--- src/rtl/cv32e40p_ft_pkg.sv ---
// Shared types and helpers for the fault-tolerance voter slice.
//  ft_mode_e      : redundancy mode. It doubles as the voter FSM state encoding.
//  onehot_lowest  : returns a one-hot vector of the lowest set bit of a 3-bit vector.
//                   It returns 000 when no bit is set.
package cv32e40p_ft_pkg;

    typedef enum logic [1:0] {
        TMR  = 2'b00,
        DMR  = 2'b01,
        FAIL = 2'b10
    } ft_mode_e;

    function automatic logic [2:0] onehot_lowest(logic [2:0] v);
        if (v[0]) return 3'b001;
        if (v[1]) return 3'b010;
        if (v[2]) return 3'b100;
        return 3'b000;
    endfunction

endpackage

--- src/rtl/cv32e40p_tmr_health_voter_if.sv ---
// Bundle of the voter's data and status signals.
//  Inputs to the voter : valid_i, in_1_i, in_2_i, in_3_i, clear_i
//  Outputs of the voter: voted_o, err_detected_o, err_corrected_o,
//                        broken_o, mode_o, fatal_o, retire_evt_o
// Handshake: valid_i is a pure qualifier with no ready. The replicas are sampled
// on every clk edge where valid_i=1. The voter can never stall its producer.
// master = the replica producer / FT controller; slave = the voter.
interface cv32e40p_tmr_health_voter_if #(
    parameter int L1 = 32,
    parameter int L2 = 1
);
    logic                    valid_i;
    logic [L1-1:0][L2-1:0]   in_1_i;
    logic [L1-1:0][L2-1:0]   in_2_i;
    logic [L1-1:0][L2-1:0]   in_3_i;
    logic                    clear_i;
    logic [L1-1:0][L2-1:0]   voted_o;
    logic [2:0]              err_detected_o;
    logic                    err_corrected_o;
    logic [2:0]              broken_o;
    logic [1:0]              mode_o;
    logic                    fatal_o;
    logic                    retire_evt_o;

    modport master (
        output valid_i, in_1_i, in_2_i, in_3_i, clear_i,
        input  voted_o, err_detected_o, err_corrected_o,
               broken_o, mode_o, fatal_o, retire_evt_o
    );

    modport slave (
        input  valid_i, in_1_i, in_2_i, in_3_i, clear_i,
        output voted_o, err_detected_o, err_corrected_o,
               broken_o, mode_o, fatal_o, retire_evt_o
    );
endinterface

--- src/rtl/cv32e40p_3voter.sv ---
// Combinational 3-replica word voter with a broken-replica mask.
//  in_1_i..in_3_i   : replicas
//  broken_i         : one-hot retired replica. 000 means a full 2-of-3 vote.
//  voted_o          : selected / majority data
//  err_detected_N_o : replica N disagrees (not qualified by valid)
//  err_corrected_o  : exactly one dissenter was out-voted
module cv32e40p_3voter #(
    parameter int L1 = 32,
    parameter int L2 = 1
) (
    input  logic [L1-1:0][L2-1:0] in_1_i,
    input  logic [L1-1:0][L2-1:0] in_2_i,
    input  logic [L1-1:0][L2-1:0] in_3_i,
    input  logic [2:0]            broken_i,
    output logic [L1-1:0][L2-1:0] voted_o,
    output logic                  err_detected_1_o,
    output logic                  err_detected_2_o,
    output logic                  err_detected_3_o,
    output logic                  err_corrected_o
);
    logic eq_12, eq_13, eq_23;

    assign eq_12 = (in_1_i == in_2_i);
    assign eq_13 = (in_1_i == in_3_i);
    assign eq_23 = (in_2_i == in_3_i);

    always_comb begin
        voted_o          = in_1_i;
        err_detected_1_o = 1'b0;
        err_detected_2_o = 1'b0;
        err_detected_3_o = 1'b0;
        err_corrected_o  = 1'b0;
        unique case (broken_i)
            3'b000: begin
                // Word-level majority. With no agreement, replica 1 is passed through.
                if (eq_12 && eq_13) begin
                    voted_o = in_1_i;
                end else if (eq_12) begin
                    err_detected_3_o = 1'b1;
                    err_corrected_o  = 1'b1;
                end else if (eq_13) begin
                    err_detected_2_o = 1'b1;
                    err_corrected_o  = 1'b1;
                end else if (eq_23) begin
                    voted_o          = in_2_i;
                    err_detected_1_o = 1'b1;
                    err_corrected_o  = 1'b1;
                end else begin
                    err_detected_1_o = 1'b1;
                    err_detected_2_o = 1'b1;
                    err_detected_3_o = 1'b1;
                end
            end
            3'b001: begin
                voted_o          = in_2_i;
                err_detected_2_o = !eq_23;
                err_detected_3_o = !eq_23;
            end
            3'b010: begin
                err_detected_1_o = !eq_13;
                err_detected_3_o = !eq_13;
            end
            3'b100: begin
                err_detected_1_o = !eq_12;
                err_detected_2_o = !eq_12;
            end
            default: begin
                voted_o = in_1_i;
            end
        endcase
    end
endmodule

--- src/rtl/cv32e40p_tmr_health_voter.sv ---
// Stateful 2-of-3 voter. It degrades TMR -> DMR -> FAIL as replicas keep disagreeing.
//  clk, rst_n : clock, asynchronous active-low reset
//  bus        : slave side of cv32e40p_tmr_health_voter_if (see that file for signals)
// A per-replica counter counts consecutive flagged valid cycles. A replica is
// retired when its counter reaches THRESHOLD. The FSM state is exported directly on mode_o.
module cv32e40p_tmr_health_voter
    import cv32e40p_ft_pkg::*;
#(
    parameter int L1        = 32,
    parameter int L2        = 1,
    parameter int THRESHOLD = 4
) (
    input  logic                         clk,
    input  logic                         rst_n,
    cv32e40p_tmr_health_voter_if.slave   bus
);
    localparam int              CNT_W   = $clog2(THRESHOLD + 1);
    localparam logic [CNT_W-1:0] CNT_MAX = CNT_W'(THRESHOLD);
    localparam logic [CNT_W-1:0] CNT_PRE = CNT_W'(THRESHOLD - 1);

    ft_mode_e         state_q, state_d;
    logic [2:0]       broken_q, broken_d;
    logic             retire_q, retire_d;
    logic [CNT_W-1:0] cnt_q [3];
    logic [2:0]       flags;
    logic [2:0]       hit;
    logic             e1, e2, e3, corr_raw;

    cv32e40p_3voter #(.L1(L1), .L2(L2)) u_voter (
        .in_1_i           (bus.in_1_i),
        .in_2_i           (bus.in_2_i),
        .in_3_i           (bus.in_3_i),
        .broken_i         (broken_q),
        .voted_o          (bus.voted_o),
        .err_detected_1_o (e1),
        .err_detected_2_o (e2),
        .err_detected_3_o (e3),
        .err_corrected_o  (corr_raw)
    );

    assign flags               = bus.valid_i ? {e3, e2, e1} : 3'b000;
    assign bus.err_detected_o  = flags;
    assign bus.err_corrected_o = bus.valid_i & corr_raw;

    // A replica reaches the threshold on this edge.
    always_comb begin
        hit = 3'b000;
        for (int i = 0; i < 3; i++) begin
            hit[i] = flags[i] && !broken_q[i] && (cnt_q[i] == CNT_PRE);
        end
    end

    // Consecutive-error counters. A retired replica's counter stays frozen at THRESHOLD.
    always_ff @(posedge clk or negedge rst_n) begin
        if (!rst_n) begin
            for (int i = 0; i < 3; i++) cnt_q[i] <= '0;
        end else if (bus.clear_i) begin
            for (int i = 0; i < 3; i++) cnt_q[i] <= '0;
        end else if (bus.valid_i) begin
            for (int i = 0; i < 3; i++) begin
                if (!broken_q[i]) begin
                    if (!flags[i])               cnt_q[i] <= '0;
                    else if (cnt_q[i] != CNT_MAX) cnt_q[i] <= cnt_q[i] + 1'b1;
                end
            end
        end
    end

    // FSM state register, which also holds the registered status.
    always_ff @(posedge clk or negedge rst_n) begin
        if (!rst_n) begin
            state_q  <= TMR;
            broken_q <= 3'b000;
            retire_q <= 1'b0;
        end else begin
            state_q  <= state_d;
            broken_q <= broken_d;
            retire_q <= retire_d;
        end
    end

    // Next-state logic. clear_i overrides any retire or fail event in the same cycle.
    always_comb begin
        state_d = state_q;
        if (bus.clear_i) begin
            state_d = TMR;
        end else if (bus.valid_i) begin
            case (state_q)
                TMR: begin
                    if ($countones(hit) == 1)     state_d = DMR;
                    else if ($countones(hit) > 1) state_d = FAIL;
                end
                DMR:     if (flags != 3'b000) state_d = FAIL;
                FAIL:    state_d = FAIL;
                default: state_d = state_q;
            endcase
        end
    end

    // Output logic for the registered status.
    always_comb begin
        broken_d = broken_q;
        retire_d = 1'b0;
        if (bus.clear_i) begin
            broken_d = 3'b000;
        end else if (state_q == TMR && hit != 3'b000) begin
            broken_d = onehot_lowest(hit);
            retire_d = 1'b1;
        end
    end

    assign bus.broken_o     = broken_q;
    assign bus.mode_o       = state_q;
    assign bus.fatal_o      = (state_q == FAIL);
    assign bus.retire_evt_o = retire_q;
endmodule

--- src/flat_wrapper.sv ---
// flat-port wrapper written by rule: the top's interface ports become plain ports
module cv32e40p_tmr_health_voter_flat import cv32e40p_ft_pkg::*;
#(
    parameter int L1        = 32,
    parameter int L2        = 1,
    parameter int THRESHOLD = 4
)
  (clk, rst_n, bus_valid_i, bus_in_1_i, bus_in_2_i, bus_in_3_i, bus_clear_i, bus_voted_o, bus_err_detected_o, bus_err_corrected_o, bus_broken_o, bus_mode_o, bus_fatal_o, bus_retire_evt_o);
  cv32e40p_tmr_health_voter_if #(.L1(L1), .L2(L2)) bus_i ();
  input  logic clk;
  input  logic rst_n;
  input wire logic [$bits(bus_i.valid_i)-1:0] bus_valid_i;
  input wire logic [$bits(bus_i.in_1_i)-1:0] bus_in_1_i;
  input wire logic [$bits(bus_i.in_2_i)-1:0] bus_in_2_i;
  input wire logic [$bits(bus_i.in_3_i)-1:0] bus_in_3_i;
  input wire logic [$bits(bus_i.clear_i)-1:0] bus_clear_i;
  output wire logic [$bits(bus_i.voted_o)-1:0] bus_voted_o;
  output wire logic [$bits(bus_i.err_detected_o)-1:0] bus_err_detected_o;
  output wire logic [$bits(bus_i.err_corrected_o)-1:0] bus_err_corrected_o;
  output wire logic [$bits(bus_i.broken_o)-1:0] bus_broken_o;
  output wire logic [$bits(bus_i.mode_o)-1:0] bus_mode_o;
  output wire logic [$bits(bus_i.fatal_o)-1:0] bus_fatal_o;
  output wire logic [$bits(bus_i.retire_evt_o)-1:0] bus_retire_evt_o;
  assign bus_i.valid_i = bus_valid_i;
  assign bus_i.in_1_i = bus_in_1_i;
  assign bus_i.in_2_i = bus_in_2_i;
  assign bus_i.in_3_i = bus_in_3_i;
  assign bus_i.clear_i = bus_clear_i;
  assign bus_voted_o = bus_i.voted_o;
  assign bus_err_detected_o = bus_i.err_detected_o;
  assign bus_err_corrected_o = bus_i.err_corrected_o;
  assign bus_broken_o = bus_i.broken_o;
  assign bus_mode_o = bus_i.mode_o;
  assign bus_fatal_o = bus_i.fatal_o;
  assign bus_retire_evt_o = bus_i.retire_evt_o;
  cv32e40p_tmr_health_voter #(.L1(L1), .L2(L2), .THRESHOLD(THRESHOLD)) u_core (.clk(clk), .rst_n(rst_n), .bus(bus_i));
endmodule
--- config.mk ---
export PLATFORM = asap7
export DESIGN_NAME = cv32e40p_tmr_health_voter_flat
export DESIGN_NICKNAME = d
export VERILOG_FILES = /design/src/rtl/cv32e40p_ft_pkg.sv /design/src/rtl/cv32e40p_tmr_health_voter_if.sv /design/src/rtl/cv32e40p_3voter.sv /design/src/rtl/cv32e40p_tmr_health_voter.sv /design/src/flat_wrapper.sv
export SDC_FILE = /design/constraint.sdc
export NUM_CORES = 1
export LEC_CHECK = 0
export BUFFER_PORTS_ARGS = -buffer_cell BUFx3_ASAP7_75t_R
export CORE_MARGIN = 1.5
export CORE_UTILIZATION = 35
export CORNER = TC
export CTS_BUF_LIST = BUFx4_ASAP7_75t_R
export DETAILED_ROUTE_END_ITERATION = 6
export PLACE_DENSITY_LB_ADDON = 0.05
export SLEW_MARGIN = 0
export SYNTH_ARGS = -nofsm -noshare
export SYNTH_HDL_FRONTEND = slang
export SYNTH_SLANG_ARGS = --single-unit
--- constraint.sdc ---
# times in ps, capacitances in fF
create_clock -name clk -period 490 [get_ports clk]
set_clock_uncertainty 20 [all_clocks]
set_input_delay 24.5 -clock clk [delete_from_list [all_inputs] [get_ports clk]]
set_output_delay 24.5 -clock clk [all_outputs]
set_load 2 [all_outputs]
==> qor.csv, run 1 <==
stage,metric,value,unit
route,wl_m4,150,µm
floorplanning,die_w,13.9,µm
clocking,cts_inserted_buffers,3,
worst_setup_path,path_class,in2out,
timing,fmax,2490,MHz
worst_setup_path,crit_arrival,357,ps
yosys,netlist_area,41.2,µm²
yosys,syn_inst,327,
clocking,cts_resized,0,
timing,final-setup-viol-count,0,
timing,setup_slack,88.6,ps
timing,finalCriticalPeriod,401,ps
route,vias,3525,
placed_design,numPortBuffers,142,
clocking,cts.path.max_buffers,2,
global_routing,track_usage,0.0701,
yosys,netlist_top_cells_count,"XOR2x2, AND2x2, AO21x1, XNOR2x2, INVx1",
status,status,"complete, no violations",
global_routing,grt_pass1_wl,1780,µm
route,drt_iter0_drc,36,
timing,maxSlewViolCount,0,
worst_setup_path,critPathRequiredTime,446,ps
finish,final_core_util,0.498,
worst_setup_path,path_buf_inv,3,
clocking,htree_levels,1,
yosys,synth_ff_type,DFFASRHQNx1,
yosys,synth_top_area_cell,XOR2x2,
yosys,synth_comb_area_leader,XOR/XNOR gates,
route,m2_length,386,µm
worst_setup_path,endpoint_kind,output port,
power,p_leak,49.0,nW
worst_setup_path,reg2reg_slack,128,ps
worst_setup_path,path_cells,"BUFx3, XOR2x2, OR4x1, OR5x1, OR3x1, INVx1, OA21x2, AND2x2, AO21x1, BUFx3",
power,power_density,2640,nW/µm²
route,wl_per_cell,2.01,µm
global_routing,grt.overflow.total,0,
clocking,tritoncts,built,
worst_setup_path,crit_fanout,32,
timing,timing_hold_violations_final,0,
yosys,synth-simple-area-share,0.261,
worst_setup_path,r2r-end,u_core.bus.mode_o[1],
timing,slew_headroom,0.644,
timing,worstMarginPinSlew,114,ps
finish,n_antenna_cell,0,
yosys,synth_top_area_frac,0.253,
yosys,yosys-top-cells-area,"XOR2x2, DFFASRHQNx1, XNOR2x2",
yosys,synth_compound_area_frac,0.175,
clocking,cts.sinks,15,
timing,finalCritPeriodShare,0.819,
floorplanning,core,114,µm²
floorplanning,die-height,13.9,µm
yosys,syn_avg_cell_area,0.126,µm²
worst_setup_path,rr_worst_depth,8,
power,peakVddDrop,0.00130,V
timing,tns,0,ps
placed_design,dp_slack,86.3,ps
yosys,yosysWarnings,1,
worst_setup_path,max_stage_delay,69,ps
min_path,hold_path.class,in2async,
floorplanning,die_area,192,µm²
route,wirelength,1130,µm
yosys,ys_ff_latch,15,
yosys,async_flop_share,1.00,
floorplanning,rows,39,
floorplanning,start_util,0.362,
clocking,postCtsSetupRepairBufs,0,
global_routing,grt_pass1_vias,3628,
timing,rsz0062_at_grt,no,
finish,drive_gt1_frac,0.651,
route,drc,0,
job,drv_cap,0,
clocking,postCtsHoldBufs,7,
yosys,synth_most_common_cell,XOR2x2,
route,vias_per_cell,6.27,
placed_design,gp_congestion,0.543,
yosys,seq_area_frac_synth,0.138,
worst_setup_path,reg2reg_from,u_core.bus.broken_o[1],
placed_design,place_hpwl,996,µm
clocking,cts-root-buf,BUFx4,
route,drt_pass1_iterations,2,
worst_setup_path,startpoint_type,primary input,
global_routing,grt_max_degree,33,
finish,area_delta_synth_final,37.5,%
route,dr_wl_m3,485,µm
finish,nets,585,
yosys,yosys.cell_types.count,33,
worst_setup_path,critPathTopFamily,simple AND/OR/NAND/NOR gates,
clocking,cts.reportedPaths.clkPinSlew,20,ps
yosys,synth_fa_ha_area_frac,0,
clocking,clk_latency,51,ps
route,ant_nets,0,
floorplanning,num_io_pins,143,
yosys,synth_xor_area_frac,0.382,
worst_setup_path,cp_slowest_cell,OA21x2,
worst_setup_path,path_common_cell,BUFx3,
## how the worst max path moves through the flow
stage / startpoint / end / slack (ps) / cells after the start
floorplan: bus_in_3_i[29] / u_core.bus.mode_o[1] / 123 / 11
global placement: bus_in_2_i[10] / bus_voted_o[4] / 88 / 10
CTS: bus_in_2_i[10] / bus_voted_o[2] / 86 / 10
global route: bus_in_2_i[10] / bus_voted_o[10] / 75 / 10
finish: bus_in_2_i[29] / bus_voted_o[22] / 89 / 10
detailed placement: bus_in_2_i[10] / bus_voted_o[2] / 86 / 10
## registers in the layout, indices dropped and copies added, names as in the netlist
| signal | flops |
|---|---|
| u_core.bus.broken_o | 3 |
| u_core.bus.retire_evt_o | 1 |
| u_core.bus.mode_o | 2 |
| u_core.cnt_q | 9 |
## where the power goes
group | switching [mW] | internal [mW] | total, mW
logic | 0.0366 | 0.0626 | 0.0992
registers | 0.00209 | 0.0235 | 0.0256
clock network | 0.0133 | 0.0116 | 0.0249
## area by class of cell
cell class | instances | area, µm²
clock buffers | 3 | 0.306
flip-flops and latches | 15 | 5.69
fillers | 633 | 57.1
tie cells | 15 | 0.656
well taps | 78 | 2.27
repair buffers | 150 | 13.0
multi-input cells | 279 | 33.7
clock inverters | 1 | 0.0583
inverters | 21 | 0.977
## logic make-up after synthesis
logic type | after synthesis
other | 1
buffers and inverters | 32
flip-flops | 15
XOR/XNOR | 98
AND/OR/NAND/NOR | 113
AO/OA/AOI/OAI | 68
## tightest hold or removal path, stage by stage
cell,delay (ps)
BUFx2,13
BUFx2,16
BUFx3,15
BUFx2,39
## per-layer routing
| metal | share of wire | vias to the layer above | global-route usage |
|---|---|---|---|
| M4 | 0.13 | 101 | 0.0425 |
| M3 | 0.43 | 214 | 0.132 |
| M6 | 0 | 0 | 0 |
| M2 | 0.34 | 1792 | 0.133 |
| M7 | 0 | - | 0 |
| M5 | 0.094 | 2 | 0.0388 |
| M1 | - | 1416 | - |
## stage by stage
stage / hold slack (ps) / power, mW / instances / cell area [µm²]
after global routing: 6.72 / 0.156 / 562 / 56.7
after CTS: 3.56 / 0.151 / 562 / 56.7
after detailed placement: 8.20 / 0.125 / 551 / 55.8
after floorplan: -16.7 / 0.0845 / 341 / 41.8
final: 1.81 / 0.150 / 562 / 56.7
after global placement: 7.75 / 0.125 / 551 / 55.8
## cells in the final DEF, fill, tap and decap left out, types with 7 or more instances in the layout
master       count
AND2x2          45
AND4x1          13
OA21x2           8
DFFASRHQNx1     15
BUFx3          143
OR3x1            7
XOR2x2          65
AO21x1          39
OR4x1           16
INVx1           20
BUFx2            7
NAND2x1          7
NOR2x1           8
TIEHIx1         15
XNOR2x2         32
Note: power is estimated with default switching activity, not from simulation.
==> run 2, diff against run 1 <==
clock period = 330 ps   (was 490 ps; I/O delays follow)
==> qor.csv, run 2 (synthesis results as in run 1) <==
stage,metric,value,unit,change
clocking,tritoncts,built,,
finish,final_area,60.1,µm²,+6.1%
timing,final-setup-viol-count,32,,+32
min_path,hold_path.class,in2reg,,
power,p_int,154,µW,+58%
worst_setup_path,crit_fanout,10,,-69%
route,vias,3687,,+4.6%
clocking,cts.reportedPaths.clkPinSlew,20,ps,about the same
timing,tns,-158,ps,-158 ps
placed_design,dp_slack,-46.7,ps,-133 ps
finish,area_delta_synth_final,45.9,%,
finish,final_core_util,0.529,,+0.0304
finish,nets,618,,+5.6%
clocking,cts-root-buf,BUFx4,,
placed_design,gp_congestion,0.537,,-0.98%
power,switching_share,0.335,,-0.0122
route,drt_pass1_iterations,2,,unchanged
finish,largest_register_ff_count,9,,unchanged
finish,n_antenna_cell,0,,unchanged
timing,hold_slack,7.07,ps,+5.26 ps
power,comb_power_share,0.661,,-0.002
timing,finalCriticalPeriod,337,ps,
clocking,cts.sinks,15,,unchanged
placed_design,placed_area,58.3,µm²,+4.5%
finish,layout_common_cells,"BUFx3, XOR2x2, AND2x2, AO21x1, XNOR2x2",,
clocking,clk_latency,51,ps,about the same
worst_setup_path,startpoint_type,primary input,,
job,drv_cap,0,,unchanged
global_routing,track_usage,0.0725,,+0.00239
route,wirelength,1160,µm,+2.7%
route,drc,0,,unchanged
floorplanning,start_util,0.362,,unchanged
clocking,cts_inserted_buffers,3,,unchanged
timing,rsz0062_at_grt,yes,,
status,violations,setup timing,,
finish,drive_gt1_frac,0.685,,+0.0339
floorplanning,rows,39,,unchanged
global_routing,grt.overflow.total,0,,unchanged
route,ant_nets,0,,unchanged
placed_design,place_hpwl,1030,µm,+3.7%
power,p_leak,55.5,nW,+13%
worst_setup_path,rr_worst_depth,9,,+1
timing,fmax,2970,MHz,
finish,layout_commonest_cell,BUFx3,,
power,power.switching,77.8,µW,+50%
power,p_total,232,µW,+55%
clocking,cts.path.max_buffers,2,,unchanged
timing,setup_slack,-6.54,ps,-95.1 ps
status,status,"finished, violations left",,
timing,finalCritPeriodShare,1.02,,
route,vias_per_cell,6.20,,-1.2%
global_routing,grt_pass1_wl,1840,µm,+3.5%
finish,fill_cells,641,,+1.3%
finish,regMostFlops,u_core.cnt_q,,
min_path,whs_path_depth,5,,
worst_setup_path,path_class,in2out,,
power,seq_power_share,0.162,,-0.009
global_routing,grt_pass1_vias,3866,,+6.6%
floorplanning,core,114,µm²,unchanged
worst_setup_path,endpoint_kind,output port,,
clocking,htree_levels,1,,unchanged
timing,slew_headroom,0.780,,+0.136
route,drt_iter0_drc,33,,-8.3%
floorplanning,die_area,192,µm²,unchanged
worst_setup_path,critPathRequiredTime,294,ps,-152 ps
floorplanning,die-height,13.9,µm,unchanged
route,wl_per_cell,1.95,µm,-3.0%
placed_design,numPortBuffers,142,,unchanged
timing,worstMarginPinSlew,70.5,ps,-43.4 ps
floorplanning,num_io_pins,143,,unchanged
power,peakVddDrop,0.00241,V,+86%
finish,fin_cells,595,,+5.9%
timing,timing_hold_violations_final,0,,unchanged
global_routing,grt_max_degree,20,,-39%
placed_design,dp.cells,577,,+4.7%
power,clock_power_share,0.176,,+0.010
timing,maxSlewViolCount,0,,unchanged
floorplanning,die_w,13.9,µm,unchanged
power,power_density,3860,nW/µm²,+46%
worst_setup_path,crit_arrival,300,ps,-57 ps
-- run 2: what timing repair did --
| item | 4_1_cts | 5_1_grt |
|---|---|---|
| endpoints found under the setup margin | 33 | 35 |
| pin swaps | 4 | 7 |
| gates cloned | 1 | 0 |
| setup buffers | 1 | 4 |
| hold endpoints to repair | 26 | 0 |
| gates resized for setup | 4 | 6 |
| hold buffers | 8 | 0 |
-- run 2: area by class of cell --
type	count	area (µm²)	share of cell area
multi-input combinational	279	33.8	0.563
timing repair buffer	183	16.2	0.270
sequential	15	5.69	0.0946
tap	78	2.27	0.0378
inverter	21	1.02	0.0170
tie	15	0.656	0.0109
clock buffer	4	0.408	0.00679
-- run 2: final timing paths --
path,from,endpoint,slack (ps)
min,bus_clear_i,u_core.bus.broken_o[2],7
max,bus_in_2_i[10],bus_voted_o[2],-7
min reg2reg,u_core.bus.mode_o[0],u_core.bus.mode_o[0],52
min in group asynchronous,rst_n,u_core.cnt_q[1],10
max reg2reg,u_core.bus.broken_o[0],u_core.bus.mode_o[1],20
max in group asynchronous,rst_n,u_core.bus.broken_o[1],259
-- run 2: worst max-delay path, cell delays in order --
cell	delay, ps
BUFx3	16
XOR2x2	26
OR4x1	38
OR5x1	45
OR3x1	32
INVx1	12
OA21x2	30
BUFx6f	24
AND2x2	22
AO21x1	15
BUFx3	19
-- run 2: routing by layer --
metal,global-route usage,wire (µm),vias to the layer above
M1,-,-,1482
M2,0.135,403,1897
M3,0.141,514,208
M4,0.0415,131,98
M5,0.0394,109,2
M6,0,0,0
M7,0,0,-
-- run 2: power by group through the flow --
stage               registers, mW  logic (mW)  clock network [mW]
floorplan                  0.0379      0.0877                   0
global placement           0.0387       0.151                   0
detailed placement         0.0387       0.152                   0
CTS                        0.0378       0.154              0.0409
global route               0.0380       0.161              0.0430
finish                     0.0377       0.154              0.0409
==> run 3, diff against run 2 <==
GPL_ROUTABILITY_DRIVEN = 0   (was default)
HOLD_SLACK_MARGIN = 10.0   (was default)
SKIP_LAST_GASP = 1   (was default)
==> qor.csv, run 3 (synthesis results as in run 1) <==
stage,metric,value,unit,change
route,drc,0,,unchanged
job,drv_cap,0,,unchanged
clocking,cts.reportedPaths.clkPinSlew,20,ps,about the same
timing,timing_hold_violations_final,0,,unchanged
status,violations,setup timing,,
finish,fin_cells,598,,+0.50%
placed_design,dp.cells,577,,unchanged
finish,n_antenna_cell,0,,unchanged
finish,area_delta_synth_final,46.5,%,
clocking,clk_latency,51,ps,about the same
timing,finalCritPeriodShare,1.02,,about the same
clocking,cts.sinks,15,,unchanged
power,p_leak,55.8,nW,+0.54%
global_routing,use_m3,0.141,,+0.000467
finish,fill_cells,647,,+0.94%
timing,hold_slack,9.91,ps,+2.84 ps
timing,setup_slack,-6.58,ps,-0.0334 ps
finish,final_area,60.3,µm²,+0.36%
route,wl_per_cell,1.94,µm,-0.42%
worst_setup_path,critPathRequiredTime,294,ps,about the same
power,power_density,3850,nW/µm²,-0.26%
clocking,htree_levels,1,,unchanged
global_routing,m2_usage,0.135,,-0.000184
global_routing,grt_pass1_wl,1840,µm,+0.22%
status,status,"finished, violations left",,
route,wirelength,1160,µm,about the same
worst_setup_path,startpoint_type,primary input,,
floorplanning,rows,39,,unchanged
timing,final-setup-viol-count,32,,unchanged
floorplanning,num_io_pins,143,,unchanged
worst_setup_path,reg2reg_from,u_core.bus.broken_o[0],,
global_routing,grt_util_m4,0.0415,,unchanged
timing,maxSlewViolCount,0,,unchanged
finish,nets,621,,+0.49%
global_routing,grt_max_degree,20,,unchanged
global_routing,grt_busiest_layer,M3,,
clocking,cts_inserted_buffers,3,,unchanged
global_routing,grt.overflow.total,0,,unchanged
timing,worstMarginPinSlew,70.9,ps,+0.392 ps
clocking,cts.path.max_buffers,2,,unchanged
placed_design,numPortBuffers,142,,unchanged
floorplanning,core,114,µm²,unchanged
route,ant_nets,0,,unchanged
floorplanning,die-height,13.9,µm,unchanged
route,drt_pass1_iterations,2,,unchanged
finish,regMostFlops,u_core.cnt_q,,
power,switching_share,0.334,,-0.00119
power,comb_power_share,0.663,,+0.002
finish,layout_common_cells,"BUFx3, XOR2x2, AND2x2, AO21x1, XNOR2x2",,
floorplanning,die_area,192,µm²,unchanged
global_routing,grt_pass1_vias,3874,,+0.21%
power,p_int,155,µW,+0.28%
power,clock_power_share,0.174,,-0.002
placed_design,placed_area,58.3,µm²,unchanged
power,power.switching,77.6,µW,-0.25%
worst_setup_path,crit_arrival,300,ps,about the same
route,vias_per_cell,6.19,,about the same
finish,drive_gt1_frac,0.687,,+0.00182
floorplanning,die_w,13.9,µm,unchanged
timing,finalCriticalPeriod,337,ps,+0.0334 ps
worst_setup_path,rr_worst_depth,9,,unchanged
power,peakVddDrop,0.00238,V,-1.4%
clocking,tritoncts,built,,
worst_setup_path,r2r-end,u_core.bus.mode_o[1],,
timing,rsz0062_at_grt,yes,,
placed_design,place_hpwl,1030,µm,unchanged
clocking,cts-root-buf,BUFx4,,
timing,fmax,2970,MHz,about the same
finish,layout_commonest_cell,BUFx3,,
worst_setup_path,reg2reg_slack,20,ps,about the same
min_path,hold_path.class,in2async,,
finish,largest_register_ff_count,9,,unchanged
timing,slew_headroom,0.778,,-0.00122
worst_setup_path,path_class,in2out,,
global_routing,track_usage,0.0726,,about the same
worst_setup_path,crit_fanout,10,,unchanged
finish,regArea,5.69,µm²,unchanged
finish,multiInputGateArea,33.8,µm²,unchanged
power,seq_power_share,0.162,,about the same
worst_setup_path,endpoint_kind,output port,,
floorplanning,start_util,0.362,,unchanged
route,vias,3704,,+0.46%
route,drt_iter0_drc,30,,-9.1%
## run 3: changes by cell type in the layout (fill, tap and decap cells not counted), sizes merged
cell / delta
BUF: +3
## run 3: timing repair
| action | 4_1_cts | 5_1_grt |
|---|---|---|
| hold buffers | 11 | 0 |
| gates resized for setup | 4 | 6 |
| setup buffers | 1 | 4 |
| pin swaps | 4 | 7 |
| setup endpoints to repair | 33 | 35 |
| gates cloned | 1 | 0 |
| hold endpoints to repair | 29 | 0 |
## run 3: how the worst max path moves through the flow
stage | startpoint | endpoint | slack (ps) | depth (start not counted)
3_5_place_dp | bus_in_1_i[18] | u_core.bus.mode_o[1] | -47 | 12
3_3_place_gp | bus_in_1_i[18] | u_core.bus.mode_o[1] | -45 | 12
4_1_cts | bus_in_2_i[10] | bus_voted_o[22] | -10 | 11
2_1_floorplan | bus_in_3_i[29] | u_core.bus.mode_o[1] | -28 | 11
6_report | bus_in_2_i[10] | bus_voted_o[2] | -7 | 11
5_1_grt | bus_in_3_i[29] | bus_voted_o[2] | -19 | 11
## run 3: critical path, cell delays in order
cell    delay [ps]
BUFx3           16
XOR2x2          26
OR4x1           38
OR5x1           45
OR3x1           32
INVx1           12
OA21x2          30
BUFx6f          24
AND2x2          22
AO21x1          15
BUFx3           19
## run 3: metrics by stage
stage / util / worst slack (ps) / TNS (ps) / power (mW)
after floorplan: - / -27.7 / -103 / 0.126
after global placement: 0.513 / -45.1 / -744 / 0.190
after global routing: 0.531 / -19.4 / -554 / 0.243
after detailed placement: 0.513 / -46.7 / -726 / 0.191
final: 0.531 / -6.58 / -159 / 0.233
after CTS: 0.526 / -9.94 / -278 / 0.233
## run 3: per-layer routing
layer	vias up	routed length, µm
M4	98	130
M6	0	0
M3	210	513
M5	2	109
M7	-	0
M2	1906	406
M1	1488	-
## run 3: power by group through the flow
| stage | logic, mW | clock network (mW) | registers, mW |
|---|---|---|---|
| floorplan | 0.0877 | 0 | 0.0379 |
| global placement | 0.151 | 0 | 0.0387 |
| detailed placement | 0.152 | 0 | 0.0387 |
| CTS | 0.155 | 0.0409 | 0.0378 |
| global route | 0.162 | 0.0430 | 0.0380 |
| finish | 0.154 | 0.0406 | 0.0378 |
## run 3: final cells by class
| cell class | count | share of cell area |
|---|---|---|
| multi-input cells | 279 | 0.561 |
| flip-flops and latches | 15 | 0.0942 |
| repair buffers | 186 | 0.273 |
| tie cells | 15 | 0.0109 |
| inverters | 21 | 0.0169 |
| clock buffers | 4 | 0.00676 |
| well taps | 78 | 0.0377 |
